===== config.mk =====
export PLATFORM = asap7
export DESIGN_NAME = mem_port_arbiter
export DESIGN_NICKNAME = d
export VERILOG_FILES = /design/src/rtl/mem_port_arbiter.sv
export SDC_FILE = /design/constraint.sdc
export NUM_CORES = 1
export LEC_CHECK = 0
export ABC_AREA = 0
export BUFFER_PORTS_ARGS = -buffer_cell BUFx2_ASAP7_75t_R
export CORE_MARGIN = 2.5
export CORE_UTILIZATION = 48
export CORNER = BC
export CTS_CLUSTER_DIAMETER = 20
export DETAILED_ROUTE_END_ITERATION = 8
export GPL_TIMING_DRIVEN = 0
export PLACE_DENSITY = 0.81
export SETUP_SLACK_MARGIN = 10.0
export SLEW_MARGIN = 20
export SYNTH_ARGS = -nofsm -noshare
export SYNTH_HDL_FRONTEND = slang
export SYNTH_SLANG_ARGS = --single-unit

===== constraint.sdc =====
# times in ps, capacitances in fF
create_clock -name clk -period 150 [get_ports clk]
set_input_delay 0 -clock clk [delete_from_list [all_inputs] [get_ports clk]]
set_output_delay 0 -clock clk [all_outputs]
set_load 2 [all_outputs]

===== src/rtl/mem_port_arbiter.sv =====
// Two-port to one-port memory arbiter for the LC-3b pipeline; port B wins ties.
// Define ARB_JOINT_RESP_EN to serve simultaneous requests back to back with one joint response.
module mem_port_arbiter #(
   parameter int WIDTH = 16
) (
   input  logic             clk,
   input  logic             rst_n,
   input  logic             mem_read_a,
   input  logic [WIDTH-1:0] mem_address_a,
   output logic [WIDTH-1:0] mem_rdata_a,
   output logic             mem_resp_a,
   input  logic             mem_read_b,
   input  logic             mem_write_b,
   input  logic [1:0]       mem_wmask_b,
   input  logic [WIDTH-1:0] mem_address_b,
   input  logic [WIDTH-1:0] mem_wdata_b,
   output logic [WIDTH-1:0] mem_rdata_b,
   output logic             mem_resp_b,
   output logic             pmem_read,
   output logic             pmem_write,
   output logic [1:0]       pmem_wmask,
   output logic [WIDTH-1:0] pmem_address,
   output logic [WIDTH-1:0] pmem_wdata,
   input  logic [WIDTH-1:0] pmem_rdata,
   input  logic             pmem_resp
);

   typedef enum logic [1:0] {IDLE, SERVE_A, SERVE_B} state_t;

   state_t           state_q, state_d;
   logic [WIDTH-1:0] a_addr_q, a_addr_d;
   logic [WIDTH-1:0] b_addr_q, b_addr_d;
   logic [WIDTH-1:0] b_wdata_q, b_wdata_d;
   logic [1:0]       b_wmask_q, b_wmask_d;
   logic             b_write_q, b_write_d;
   logic [WIDTH-1:0] rdata_a_q, rdata_a_d;
   logic [WIDTH-1:0] rdata_b_q, rdata_b_d;
   logic             resp_a_q, resp_a_d;
   logic             resp_b_q, resp_b_d;
   logic             joint_q, joint_d;
   logic             elig_a, elig_b;

   // A port that is completing this cycle may still show its old request.
   assign elig_a = mem_read_a & ~resp_a_q;
   assign elig_b = (mem_read_b | mem_write_b) & ~resp_b_q;

   always_comb begin
      state_d   = state_q;
      a_addr_d  = a_addr_q;
      b_addr_d  = b_addr_q;
      b_wdata_d = b_wdata_q;
      b_wmask_d = b_wmask_q;
      b_write_d = b_write_q;
      rdata_a_d = rdata_a_q;
      rdata_b_d = rdata_b_q;
      resp_a_d  = 1'b0;
      resp_b_d  = 1'b0;
      joint_d   = joint_q;
      unique case (state_q)
         IDLE: begin
            joint_d = 1'b0;
            if (elig_b) begin
               b_addr_d  = mem_address_b;
               b_wdata_d = mem_wdata_b;
               b_wmask_d = mem_wmask_b;
               b_write_d = mem_write_b;
               state_d   = SERVE_B;
`ifdef ARB_JOINT_RESP_EN
               if (elig_a) begin
                  a_addr_d = mem_address_a;
                  joint_d  = 1'b1;
               end
`endif
            end else if (elig_a) begin
               a_addr_d = mem_address_a;
               state_d  = SERVE_A;
            end
         end
         SERVE_A: begin
            if (pmem_resp) begin
               rdata_a_d = pmem_rdata;
               resp_a_d  = 1'b1;
               resp_b_d  = joint_q;
               joint_d   = 1'b0;
               state_d   = IDLE;
            end
         end
         SERVE_B: begin
            if (pmem_resp) begin
               if (!b_write_q) rdata_b_d = pmem_rdata;
               // A joint pair holds B's response until A completes.
               if (joint_q) begin
                  state_d = SERVE_A;
               end else begin
                  resp_b_d = 1'b1;
                  state_d  = IDLE;
               end
            end
         end
         default: state_d = IDLE;
      endcase
   end

   always_ff @(posedge clk or negedge rst_n) begin
      if (!rst_n) begin
         state_q   <= IDLE;
         a_addr_q  <= '0;
         b_addr_q  <= '0;
         b_wdata_q <= '0;
         b_wmask_q <= '0;
         b_write_q <= 1'b0;
         rdata_a_q <= '0;
         rdata_b_q <= '0;
         resp_a_q  <= 1'b0;
         resp_b_q  <= 1'b0;
         joint_q   <= 1'b0;
      end else begin
         state_q   <= state_d;
         a_addr_q  <= a_addr_d;
         b_addr_q  <= b_addr_d;
         b_wdata_q <= b_wdata_d;
         b_wmask_q <= b_wmask_d;
         b_write_q <= b_write_d;
         rdata_a_q <= rdata_a_d;
         rdata_b_q <= rdata_b_d;
         resp_a_q  <= resp_a_d;
         resp_b_q  <= resp_b_d;
         joint_q   <= joint_d;
      end
   end

   assign mem_rdata_a = rdata_a_q;
   assign mem_rdata_b = rdata_b_q;
   assign mem_resp_a  = resp_a_q;
   assign mem_resp_b  = resp_b_q;

   assign pmem_read  = (state_q == SERVE_A) |
                       ((state_q == SERVE_B) & ~b_write_q);
   assign pmem_write = (state_q == SERVE_B) & b_write_q;

   always_comb begin
      pmem_address = '0;
      pmem_wdata   = '0;
      pmem_wmask   = 2'b00;
      if (state_q == SERVE_A) begin
         pmem_address = a_addr_q;
         pmem_wmask   = 2'b11;
      end else if (state_q == SERVE_B) begin
         pmem_address = b_addr_q;
         pmem_wdata   = b_wdata_q;
         pmem_wmask   = b_wmask_q;
      end
   end

endmodule


Word-level counts from Yosys, hierarchy flattened
Cells that the tools add are included.
- flip-flop bits (word level): 88
- latch bits: 0
- bits in writable memories: 0
- bits in read-only memories: 0
- input port bits: 72
- memories kept: 0
- add/sub/neg operators: 0
- multiply operators: 0
- div/mod/pow operators: 0
- $lt $le $gt $ge: 0
- eq/ne operators: 5
- shift-type cells: 0
- multiplexer cells: 20
- bitwise logic cells: 10
- reduce and logical (&&, ||, !) cells: 8
- operator list (cell ; count):
    two-way mux 16 bit ; 4
    two-way mux 2 bit ; 6
    AND reduction 3 bit ; 3
    two-way mux 1 bit ; 7
    case mux 2 bit (3 select lines) ; 1
    AND reduction 2 bit ; 3
    AND 1 bit ; 4
    inequality test 2 bit (second input constant) ; 2
    inverter 1 bit ; 4
    case mux 1 bit (2 select lines) ; 2
    inequality test 3 bit (second input constant) ; 1
    equality test 2 x 1 -> 1 bit (second input constant) ; 1
    equality test 2 bit (second input constant) ; 1
    zero test 2 bit ; 1
    bitwise OR 1 bit ; 2
    nonzero test 2 bit ; 1

Logic depth before layout (Yosys ltp)
Gate-level depths: netlist (run 1).
- depth in word-level cells: 5
- gate-level depth with buffers: 5
- mapped depth without buffers: 3

Worst setup path before layout (run 1)
OpenSTA, ideal clock, no wires.
- kind: register to register
- start point: reg state_q[1]
- end point: reg state_q[0]
- data arrival time: 141.5 ps
- path slack: -6.2 ps
- cell stages (with the launch flop): 6
- period minus slack after synthesis: 156.2 ps
- cell sequence: DFFASRHQNx1 -> AND4x1 -> BUFx3 -> AND2x4 -> BUFx6f -> OA21x2
- longest elaborated chain between the ends: 3
- elaborated cells between the ends (all ways): 8
- classes of those cells: 5 x eq/ne; 1 x mux; 2 x reduce/logical
- ends and longest elaborated chain (item ; RTL line ; RTL):
    start: declaration ; 30 ; state_t state_q, state_d;
    start signal: assignment ; 118 ; state_q <= state_d;
    equality test 2 bit (tied with other cells) ; 59 ; unique case (state_q)
    inequality test 2 bit (no line) or inequality test 3 bit (tied branches) ; n/a ;
    AND reduction 3 bit (no line) ; n/a ;
Parallel ways exist; a longest one is shown, timed or not.
A chain may end at the register's enable or synchronous reset.

Worst setup path in the final report (run 1)
- start point: reg state_q[1]
- end point: out pmem_address[8]
- longest elaborated chain between the ends: 3
- elaborated cells between the ends (all ways): 4
- classes of those cells: 2 x eq/ne; 2 x mux
- ends and longest elaborated chain (item ; RTL line ; RTL):
    equality test 2 bit ; 148 ; end else if (state_q == SERVE_B) begin
    two-way mux 16 bit ; 148 ;
    two-way mux 16 bit (*) ; 145 ; if (state_q == SERVE_A) begin
    end: declaration ; 22 ; output logic [WIDTH-1:0] pmem_address,
Mark *: on every way between the ends. The rest lies on a longest branch, timed or not.

==> results_dict.tcl, run 1 <==
set metrics [dict create \
    status "complete, but fails checks" \
    violations "setup timing" \
    drive_gt1_share_pct 53.3 \
    port_buffers 141 \
    fmax_mhz 5350 \
    start_kind "flop" \
    cts_buffers 9 \
    post-dp-hpwl_um 1330 \
    worst_slew_pin_slew_ps 95.7 \
    post-route-min-period_ps 187 \
    ir_worst_vdd_uv 33300 \
    wl_m2_um 643 \
    cellPowerDensity_nw_per_um2 52600 \
    pwr-share-clk_pct 11.6 \
    worstHoldStart "mem_address_a[8]" \
    htreeDepth 3 \
    drc 0 \
    gp_congestion 0.561 \
    start_util_pct 49.1 \
    avgViaCountPerCell 6.38 \
    route.antenna.remaining_nets 0 \
    p_int_mw 3.38 \
    arrival_ps 187 \
    post-route-util_pct 83.1 \
    dieArea_um2 265 \
    synthFlopType "DFFASRHQNx1" \
    required_ps 150 \
    switching_share_pct 37.7 \
    placed_area_um2 78.6 \
    drt_pass1_iterations 3 \
    wl_per_cell_um 2.20 \
    syn_area_um2 61.0 \
    end_kind "output port" \
    dp_slack_ps -16.7 \
    slew_violations 0 \
    yosys.area.top_type "DFFASRHQNx1" \
    dr_wl_m4_um 314 \
    timing.final.crit_share_pct 125 \
    startpoint "state_q[1]" \
    stdcell_area_um2 103 \
    grt_pass1_wl_um 3030 \
    cts_buffer_depth 2 \
    worst_path_max_delay_cell "DFFASRHQNx1" \
    synth_area_leaders "DFFASRHQNx1 54%, AO21x1 9.2%, AND3x1 7.3%" \
    synth_area_per_cell_um2 0.148 \
    io_pins 142 \
    dp.cells 724 \
    cts_tree "done" \
    diodes 0 \
    num_vias 6389 \
    r2r-start "state_q[0]" \
    wirelength_um 2200 \
    drtIter0Drc 122 \
    cpPeakStageDelay_ps 45 \
    sequentialPowerShare_pct 31.0 \
    path_cells "BUFx3, BUFx6f, NAND2x2, BUFx6f, OAI22x1, BUFx3" \
    finalSetupViolCount 118 \
    switching_power_mw 2.05 \
    grt_remaining_overflow 0 \
    rsz0062_at_grt "true" \
    p_comb_share_pct 57.3 \
    cap_violations 0 \
    grtUsageTotal_pct 9.00 \
    num_rows 41 \
    layout.cells.non_filler 1001 \
    syn_inst 413 \
    relSlewSlack_pct 70.1 \
    cts_root_buffer "BUFx4" \
    finalPower_mw 5.43 \
    ys_seq_elements 87 \
    ys_seq_area_share_pct 54.1 \
    fin_skew_ps 3.49 \
    p_leak_nw 54.6 \
    synthArstFlopShare_pct 100 \
    crit_type "reg2out" \
    area_delta_synth_final_pct 69.4 \
    coreArea_um2 124 \
    synth_top_area_share_pct 54.1 \
    dr_wl_m3_um 1140 \
    yosys_warnings 1 \
    clock_latency_ps 49 \
    crit_fanout 5 \
    worstHoldPathType "in2reg" \
    setup_slack_ps -36.8 \
    synth_cell_types 24 \
    die_width_um 16.3 \
    numClockSinks 87 \
    clk_pin_slew_ps 20 \
    die_h_um 16.3 \
    grt_pass1_vias 5652 \
    grt_max_degree 34 \
    hold_viol_final 0 \
    fin_nets 986 \
]
[worst max-delay path, delay by kind of cell, from the launching register on]
family	cells	cell delay [ps]
and+or+nand+nor	1	13
buffers and inverters	4	67
AOI/OAI and AO/OA	1	9
DFF	1	45
[cell usage after synthesis (5+ instances only)]
library cell,number
AND3x1,51
AND4x1,17
AND5x1,16
AO21x1,64
AO21x2,19
AOI21x1,15
BUFx2,21
BUFx3,10
DFFASRHQNx1,87
INVx1,72
OA21x2,5
OAI21x1,5
OAI22x1,16
[placed cells by master (no fill, tap or decap), types with 2 or more instances in the layout]
cell / instances
BUFx16f: 2
INVx3: 2
BUFx12: 3
OAI22x1: 16
NAND2x2: 4
INVx2: 2
AOI21x1: 15
BUFx6f: 37
OA21x2: 5
BUFx12f: 4
BUFx3: 60
AND3x1: 51
AO21x1: 64
OAI21x1: 5
TIEHIx1: 87
BUFx4: 9
BUFx2: 334
AND5x1: 16
INVx1: 70
DFFASRHQNx1: 87
AND4x1: 17
AO21x2: 19
[registers in the layout, indices dropped and copies added, names as in the netlist]
register     flops
a_addr_q        16
b_addr_q        16
b_wdata_q       16
b_wmask_q        2
b_write_q        1
mem_rdata_a     16
mem_rdata_b     16
mem_resp_a       1
mem_resp_b       1
state_q          2
[layer usage]
layer / vias up / global-route usage [%] / share of wire (%)
M6: 0 / 0 / 0
M5: 0 / 3.01 / 4.7
M1: 2326 / - / -
M2: 3374 / 16.8 / 29
M7: - / 0 / 0
M4: 85 / 4.49 / 14
M3: 604 / 19.4 / 52
[power by group through the flow]
| stage | sequential, mW | clock [mW] | combinational (mW) |
|---|---|---|---|
| floorplan | 1.68 | 0 | 1.78 |
| global placement | 1.70 | 0 | 2.39 |
| detailed placement | 1.71 | 0 | 2.43 |
| CTS | 1.67 | 0.626 | 2.95 |
| global route | 1.70 | 0.653 | 3.22 |
| finish | 1.69 | 0.631 | 3.11 |
[what timing repair did]
action | in CTS | in global routing
setup buffers | 22 | 6
hold endpoints to repair | 114 | 55
hold buffers | 154 | 70
pin swaps | 21 | 19
gates cloned | 6 | 3
setup endpoints to repair | 115 | 122
gates resized for setup | 103 | 15
[path summary, 6_finish.rpt]
| kind | end | slack [ps] | depth (start not counted) |
|---|---|---|---|
| max in group asynchronous | a_addr_q[4] | 93 | 7 |
| min in group asynchronous | mem_rdata_b[1] | 6 | 6 |
| worst max-delay path | pmem_address[8] | -37 | 6 |
| worst min-delay path | a_addr_q[8] | 1 | 5 |
| worst min register to register | b_wdata_q[14] | 48 | 2 |
| worst max register to register | mem_rdata_b[10] | -31 | 7 |
[per-stage QoR]
| step | TNS, ps | hold WS [ps] |
|---|---|---|
| floorplan | -18.1 | -16.9 |
| global placement | -642 | 15.0 |
| detailed placement | -689 | 15.2 |
| CTS | -2111 | -14.9 |
| global route | -3438 | -1.09 |
| finish | -2761 | 1.31 |
[cell type report]
cell class,instances,area [µm²]
tie cells,87,3.81
clock buffers,13,1.79
well taps,82,2.39
inverters,74,3.38
multi-input cells,217,21.9
repair buffers,404,32.4
fillers,444,21.0
flip-flops and latches,87,33.0
clock inverters,3,0.248
plain buffers,34,4.39
[cells by family (layout without fill, tap and decap cells)]
kind of cell	after synthesis	in the layout	share of synthesized area, %
other	1	87	0.0717
AOI/OAI and AO/OA	125	125	21.1
buffers and inverters	108	528	10.1
and+or+nand+nor	92	92	14.7
DFF	87	87	54.1
(Power assumes the default switching activity.)
==> run 2: changes to the inputs <==
--- a/config.mk
+++ b/config.mk
@@ -13,6 +13,7 @@
 export CTS_CLUSTER_DIAMETER = 20
 export DETAILED_ROUTE_END_ITERATION = 8
 export GPL_TIMING_DRIVEN = 0
+export MAX_ROUTING_LAYER = M5
 export PLACE_DENSITY = 0.81
 export SETUP_SLACK_MARGIN = 10.0
 export SLEW_MARGIN = 20
==> run 2 against run 1 <==
Net effect: the run still ends with setup timing unresolved; wire length is 0.27% higher; final cell count stayed put; die area stayed put; via count is 0.61% higher; register-to-register slack hardly changed; flip-flop and latch count stayed put; critical path type unchanged; clock skew hardly changed; highest routed layer unchanged; largest cell class unchanged; clock power hardly changed; critical endpoint unchanged.
==> results_dict.tcl, run 2 (synthesis results as in run 1) <==
set metrics [dict create \
    status "complete, but fails checks" \
    violations "setup timing" \
    grt_remaining_overflow 0 \
    finalSetupViolCount 118 \
    cts_buffer_depth 2 \
    cp-endpoint "pmem_address[8]" \
    dr_wl_m3_um 1140 \
    crit_type "reg2out" \
    placed_area_um2 78.6 \
    port_buffers 141 \
    final_cell_mix "334 x BUFx2, 87 x DFFASRHQNx1, 87 x TIEHIx1" \
    fin_nets 986 \
    worst_slew_pin_slew_ps 95.3 \
    wl_per_cell_um 2.20 \
    start_kind "flop" \
    drc 0 \
    cap_violations 0 \
    p_leak_nw 54.6 \
    ir_worst_vdd_uv 33300 \
    hold_viol_final 0 \
    post-dp-hpwl_um 1330 \
    timing.final.crit_share_pct 125 \
    slew_violations 0 \
    grtUsageTotal_pct 11.7 \
    crit_fanout 5 \
    hold_depth 5 \
    dieArea_um2 265 \
    arrival_ps 188 \
    wl_m2_um 640 \
    drive_gt1_share_pct 53.3 \
    num_rows 41 \
    wirelength_um 2210 \
    fin_skew_ps 3.54 \
    numClockSinks 87 \
    diodes 0 \
    drtIter0Drc 118 \
    avgViaCountPerCell 6.42 \
    r2r-start "state_q[0]" \
    stdcell_area_um2 103 \
    rsz0062_at_grt "true" \
    htreeDepth 3 \
    die_h_um 16.3 \
    fin_setup_tns_ps -2784 \
    dr_wl_m4_um 324 \
    cts_buffers 9 \
    cts_root_buffer "BUFx4" \
    setup_slack_ps -38.1 \
    post-route-min-period_ps 188 \
    clk_pin_slew_ps 21 \
    coreArea_um2 124 \
    grt_pass1_wl_um 3030 \
    clock_latency_ps 49 \
    end_kind "output port" \
    worstHoldPathType "in2reg" \
    drt_pass1_iterations 4 \
    num_vias 6428 \
    num-fill-cells 444 \
    layout_commonest_cell "BUFx2" \
    die_width_um 16.3 \
    grt_pass1_vias 5650 \
    rrSetupSlack_ps -30 \
    area_delta_synth_final_pct 69.4 \
    io_pins 142 \
    start_util_pct 49.1 \
    cts_tree "done" \
    dp_slack_ps -16.8 \
    cellPowerDensity_nw_per_um2 52600 \
    fmax_mhz 5320 \
    route.antenna.remaining_nets 0 \
    rr_worst_depth 7 \
    startpoint "state_q[1]" \
    required_ps 150 \
    relSlewSlack_pct 70.2 \
    gp_congestion 0.614 \
    grt_max_degree 34 \
    r2r-end "mem_rdata_b[15]" \
]
## run 2: critical path, cell delays in order, from the launching register on
cell and delay (ps):
DFFASRHQNx1 45, BUFx3 18, BUFx6f 13, NAND2x2 14
BUFx6f 19, OAI22x1 9, BUFx3 17
## run 2: where the power goes
part | switching [mW] | internal, mW | leakage (nW) | total (mW)
sequential | 0.251 | 1.43 | 9.87 | 1.69
combinational | 1.49 | 1.63 | 43.0 | 3.12
clock | 0.310 | 0.320 | 1.70 | 0.630
## run 2: final cells by class
| class | count | area [µm²] | area share [%] |
|---|---|---|---|
| Inverter | 74 | 3.38 | 3.27 |
| Tie cell | 87 | 3.81 | 3.68 |
| Sequential cell | 87 | 33.0 | 31.9 |
| Tap cell | 82 | 2.39 | 2.31 |
| Buffer | 34 | 4.39 | 4.25 |
| Clock inverter | 3 | 0.248 | 0.240 |
| Multi-Input combinational cell | 217 | 21.9 | 21.2 |
| Timing Repair Buffer | 404 | 32.4 | 31.4 |
| Clock buffer | 13 | 1.79 | 1.74 |
## run 2: worst min path at each step
stage | start | to | slack [ps]
detailed placement | mem_address_a[15] | a_addr_q[15] | 15
global route | mem_address_a[8] | a_addr_q[8] | -1
floorplan | rst_n | a_addr_q[0] | -17
CTS | mem_address_a[0] | a_addr_q[0] | -15
global placement | mem_address_a[2] | a_addr_q[2] | 15
finish | mem_address_a[8] | a_addr_q[8] | 0.2
## run 2: layer usage
metal / vias to the layer above / part of all wire (%) / global-route usage [%]
M1: 2326 / - / -
M7: - / 0 / -
M3: 631 / 52 / 19.1
M6: 0 / 0 / -
M2: 3388 / 29 / 17.0
M4: 83 / 15 / 4.51
M5: 0 / 4.6 / 3.24
## run 2: stage by stage
| step | instances | hold WS, ps | total power [mW] | util [%] |
|---|---|---|---|---|
| 2_1_floorplan | 499 | -16.9 | 3.46 | - |
| 3_3_place_gp | 722 | 15.0 | 4.10 | 62.7 |
| 3_5_place_dp | 724 | 15.2 | 4.14 | 63.2 |
| 4_1_cts | 922 | -14.9 | 5.25 | 78.1 |
| 5_1_grt | 1001 | -1.09 | 5.58 | 83.1 |
| 6_report | 1001 | 0.219 | 5.43 | 83.1 |
## run 2: repair_timing
item | 4_1_cts | 5_1_grt
pin swaps | 21 | 17
setup endpoints to repair | 115 | 122
endpoints found under the hold margin | 114 | 55
hold buffers | 154 | 70
resized for setup | 103 | 15
cloned | 6 | 3
setup buffers | 22 | 6
==> run 3: changes to the inputs <==
--- a/config.mk
+++ b/config.mk
@@ -6,15 +6,15 @@
 export NUM_CORES = 1
 export LEC_CHECK = 0
 export ABC_AREA = 0
-export BUFFER_PORTS_ARGS = -buffer_cell BUFx2_ASAP7_75t_R
 export CORE_MARGIN = 2.5
-export CORE_UTILIZATION = 48
+export CORE_UTILIZATION = 50
 export CORNER = BC
 export CTS_CLUSTER_DIAMETER = 20
 export DETAILED_ROUTE_END_ITERATION = 8
+export DONT_BUFFER_PORTS = 1
 export GPL_TIMING_DRIVEN = 0
 export MAX_ROUTING_LAYER = M5
-export PLACE_DENSITY = 0.81
+export PLACE_DENSITY = 0.73
 export SETUP_SLACK_MARGIN = 10.0
 export SLEW_MARGIN = 20
 export SYNTH_ARGS = -nofsm -noshare
==> run 3 against run 2 <==
Net effect: the run ends with hold timing, setup timing unresolved; highest routed layer unchanged; hold slack worse by 4.5 ps; critical path type is now reg2reg; wire length down 2.9%; core utilization decreased by 2.2 points; cell area down 7.3%; first-iteration DRC count rose by 50%; combinational power shrank 13%; total power shrank 8.6%; non-clock buffer count decreased by 101; register-to-register slack barely moved; count of clock-buffer cells in the layout up 1; flip-flop and latch count did not move.
==> results_dict.tcl, run 3 (synthesis results as in run 1) <==
set metrics [dict create \
    finalSetupViolCount 121 \
    setup_slack_ps -28.9 \
    htreeDepth 3 \
    drc 0 \
    cap_violations 0 \
    end_kind "flop" \
    num_rows 40 \
    start_util_pct 51.5 \
    drive_gt1_share_pct 49.5 \
    num_vias 5921 \
    die_width_um 16.0 \
    slew_violations 0 \
    whs_ps -4.25 \
    route.antenna.remaining_nets 0 \
    pwr-share-clk_pct 11.4 \
    switching_share_pct 39.4 \
    grt_remaining_overflow 0 \
    dr_wl_m4_um 332 \
    fmax_mhz 5590 \
    path_cells "BUFx3, BUFx3, AND2x2, BUFx3, AND3x1, AO21x1" \
    avgViaCountPerCell 6.59 \
    arrival_ps 213 \
    clk_pin_slew_ps 20 \
    ir_worst_vdd_uv 25700 \
    dp_slack_ps -12.6 \
    drtIter0Drc 177 \
    drt_pass1_iterations 4 \
    timing.final.crit_share_pct 119 \
    grtUsageTotal_pct 10.7 \
    hold_depth 4 \
    switching_power_mw 1.95 \
    relSlewSlack_pct 60.7 \
    cellPowerDensity_nw_per_um2 51800 \
    wirelength_um 2140 \
    final_cell_mix "281 x BUFx2, 87 x DFFASRHQNx1, 87 x TIEHIx1" \
    fin_nets 885 \
    cts_buffer_depth 2 \
    crit_fanout 10 \
    grt_max_degree 88 \
    coreArea_um2 118 \
    dr_wl_m3_um 1110 \
    layout_commonest_cell "BUFx2" \
    crit_type "reg2reg" \
    dieArea_um2 257 \
    grt_pass1_vias 4775 \
    numClockSinks 87 \
    sequentialPowerShare_pct 33.9 \
    p_comb_share_pct 54.7 \
    violations "hold timing, setup timing" \
    worstHoldPathType "in2reg" \
    post-dp-hpwl_um 1230 \
    topRoutingLayerUsed "M5" \
    start_kind "flop" \
    cts_root_buffer "BUFx4" \
    cts_tree "done" \
    p_leak_nw 48.1 \
    cpPeakStageDelay_ps 47 \
    fin_skew_ps 2.73 \
    critical_path.most_common_cell "BUFx3" \
    gp_congestion 0.588 \
    status "complete, but fails checks" \
    worst_slew_pin_slew_ps 126 \
    wl_per_cell_um 2.38 \
    hold_viol_final 17 \
    io_pins 142 \
    rsz0062_at_grt "true" \
    die_h_um 16.0 \
    area_delta_synth_final_pct 57.1 \
    finalPower_mw 4.97 \
    clock_latency_ps 47 \
    wl_m2_um 577 \
    cts_buffers 9 \
    diodes 0 \
    port_buffers 0 \
    required_ps 184 \
    worst_path_max_delay_cell "DFFASRHQNx1" \
    rr_worst_depth 6 \
    grt_pass1_wl_um 2710 \
    p_int_mw 3.01 \
    post-route-min-period_ps 179 \
]
[run 3: cell types whose count changed in the layout (fill, tap and decap cells not counted), moves of 3 or more]
cell | before | now
BUFx2 | 334 | 281
BUFx3 | 60 | 22
AND3x1 | 51 | 34
AND3x4 | 0 | 15
BUFx6f | 37 | 30
BUFx8 | 1 | 4
[run 3: cell type report]
type	count	area [µm²]
inverters	74	3.35
plain buffers	34	4.30
fillers	445	22.6
flip-flops and latches	87	33.0
well taps	80	2.33
tie cells	87	3.81
clock buffers	14	1.65
multi-input cells	217	23.7
clock inverters	2	0.146
repair buffers	303	23.6
[run 3: critical path, delay by kind of cell, from the launching register on]
kind | cells | cell delay [ps]
AO/OA/AOI/OAI | 1 | 14
buffers and inverters | 3 | 53
flip-flops | 1 | 47
AND/OR/NAND/NOR | 2 | 49
[run 3: worst paths after layout]
path                               start              to  slack (ps)
min                           mem_read_a     a_addr_q[5]          -4
min in group asynchronous          rst_n  mem_rdata_b[0]          -3
max reg2reg                   state_q[0]    b_wmask_q[1]         -29
max in group asynchronous          rst_n     a_addr_q[6]         113
max                           state_q[0]    b_wmask_q[1]         -29
min reg2reg                b_wdata_q[14]   b_wdata_q[14]          49
[run 3: per-stage QoR]
| step | area [µm²] | TNS, ps | std cells | utilization (%) |
|---|---|---|---|---|
| after floorplan | 65.3 | -18.1 | 499 | - |
| after global placement | 67.6 | -441 | 579 | 57.1 |
| after detailed placement | 67.6 | -503 | 579 | 57.1 |
| after CTS | 83.8 | -1733 | 744 | 70.8 |
| after global routing | 95.8 | -2866 | 898 | 80.9 |
| final | 95.8 | -2361 | 898 | 80.9 |
[run 3: power groups by stage]
| stage | Sequential [mW] | Clock (mW) | Combinational, mW |
|---|---|---|---|
| after floorplan | 1.68 | 0 | 1.78 |
| after global placement | 1.70 | 0 | 2.00 |
| after detailed placement | 1.70 | 0 | 2.02 |
| after CTS | 1.67 | 0.565 | 2.50 |
| after global routing | 1.70 | 0.590 | 2.81 |
| final | 1.68 | 0.566 | 2.71 |
[run 3: layer usage]
layer  global-route usage, %  vias to the layer above
M1                         -                     2124
M2                      15.1                     3082
M3                      16.7                      608
M4                      5.35                      107
M5                      2.93                        0
M6                         -                        0
M7                         -                        -
[run 3: what timing repair did]
item	in CTS	in global routing
gates cloned	5	2
pin swaps	18	3
setup buffers	19	3
endpoints found under the setup margin	115	122
hold endpoints to repair	174	62
hold buffers	125	150
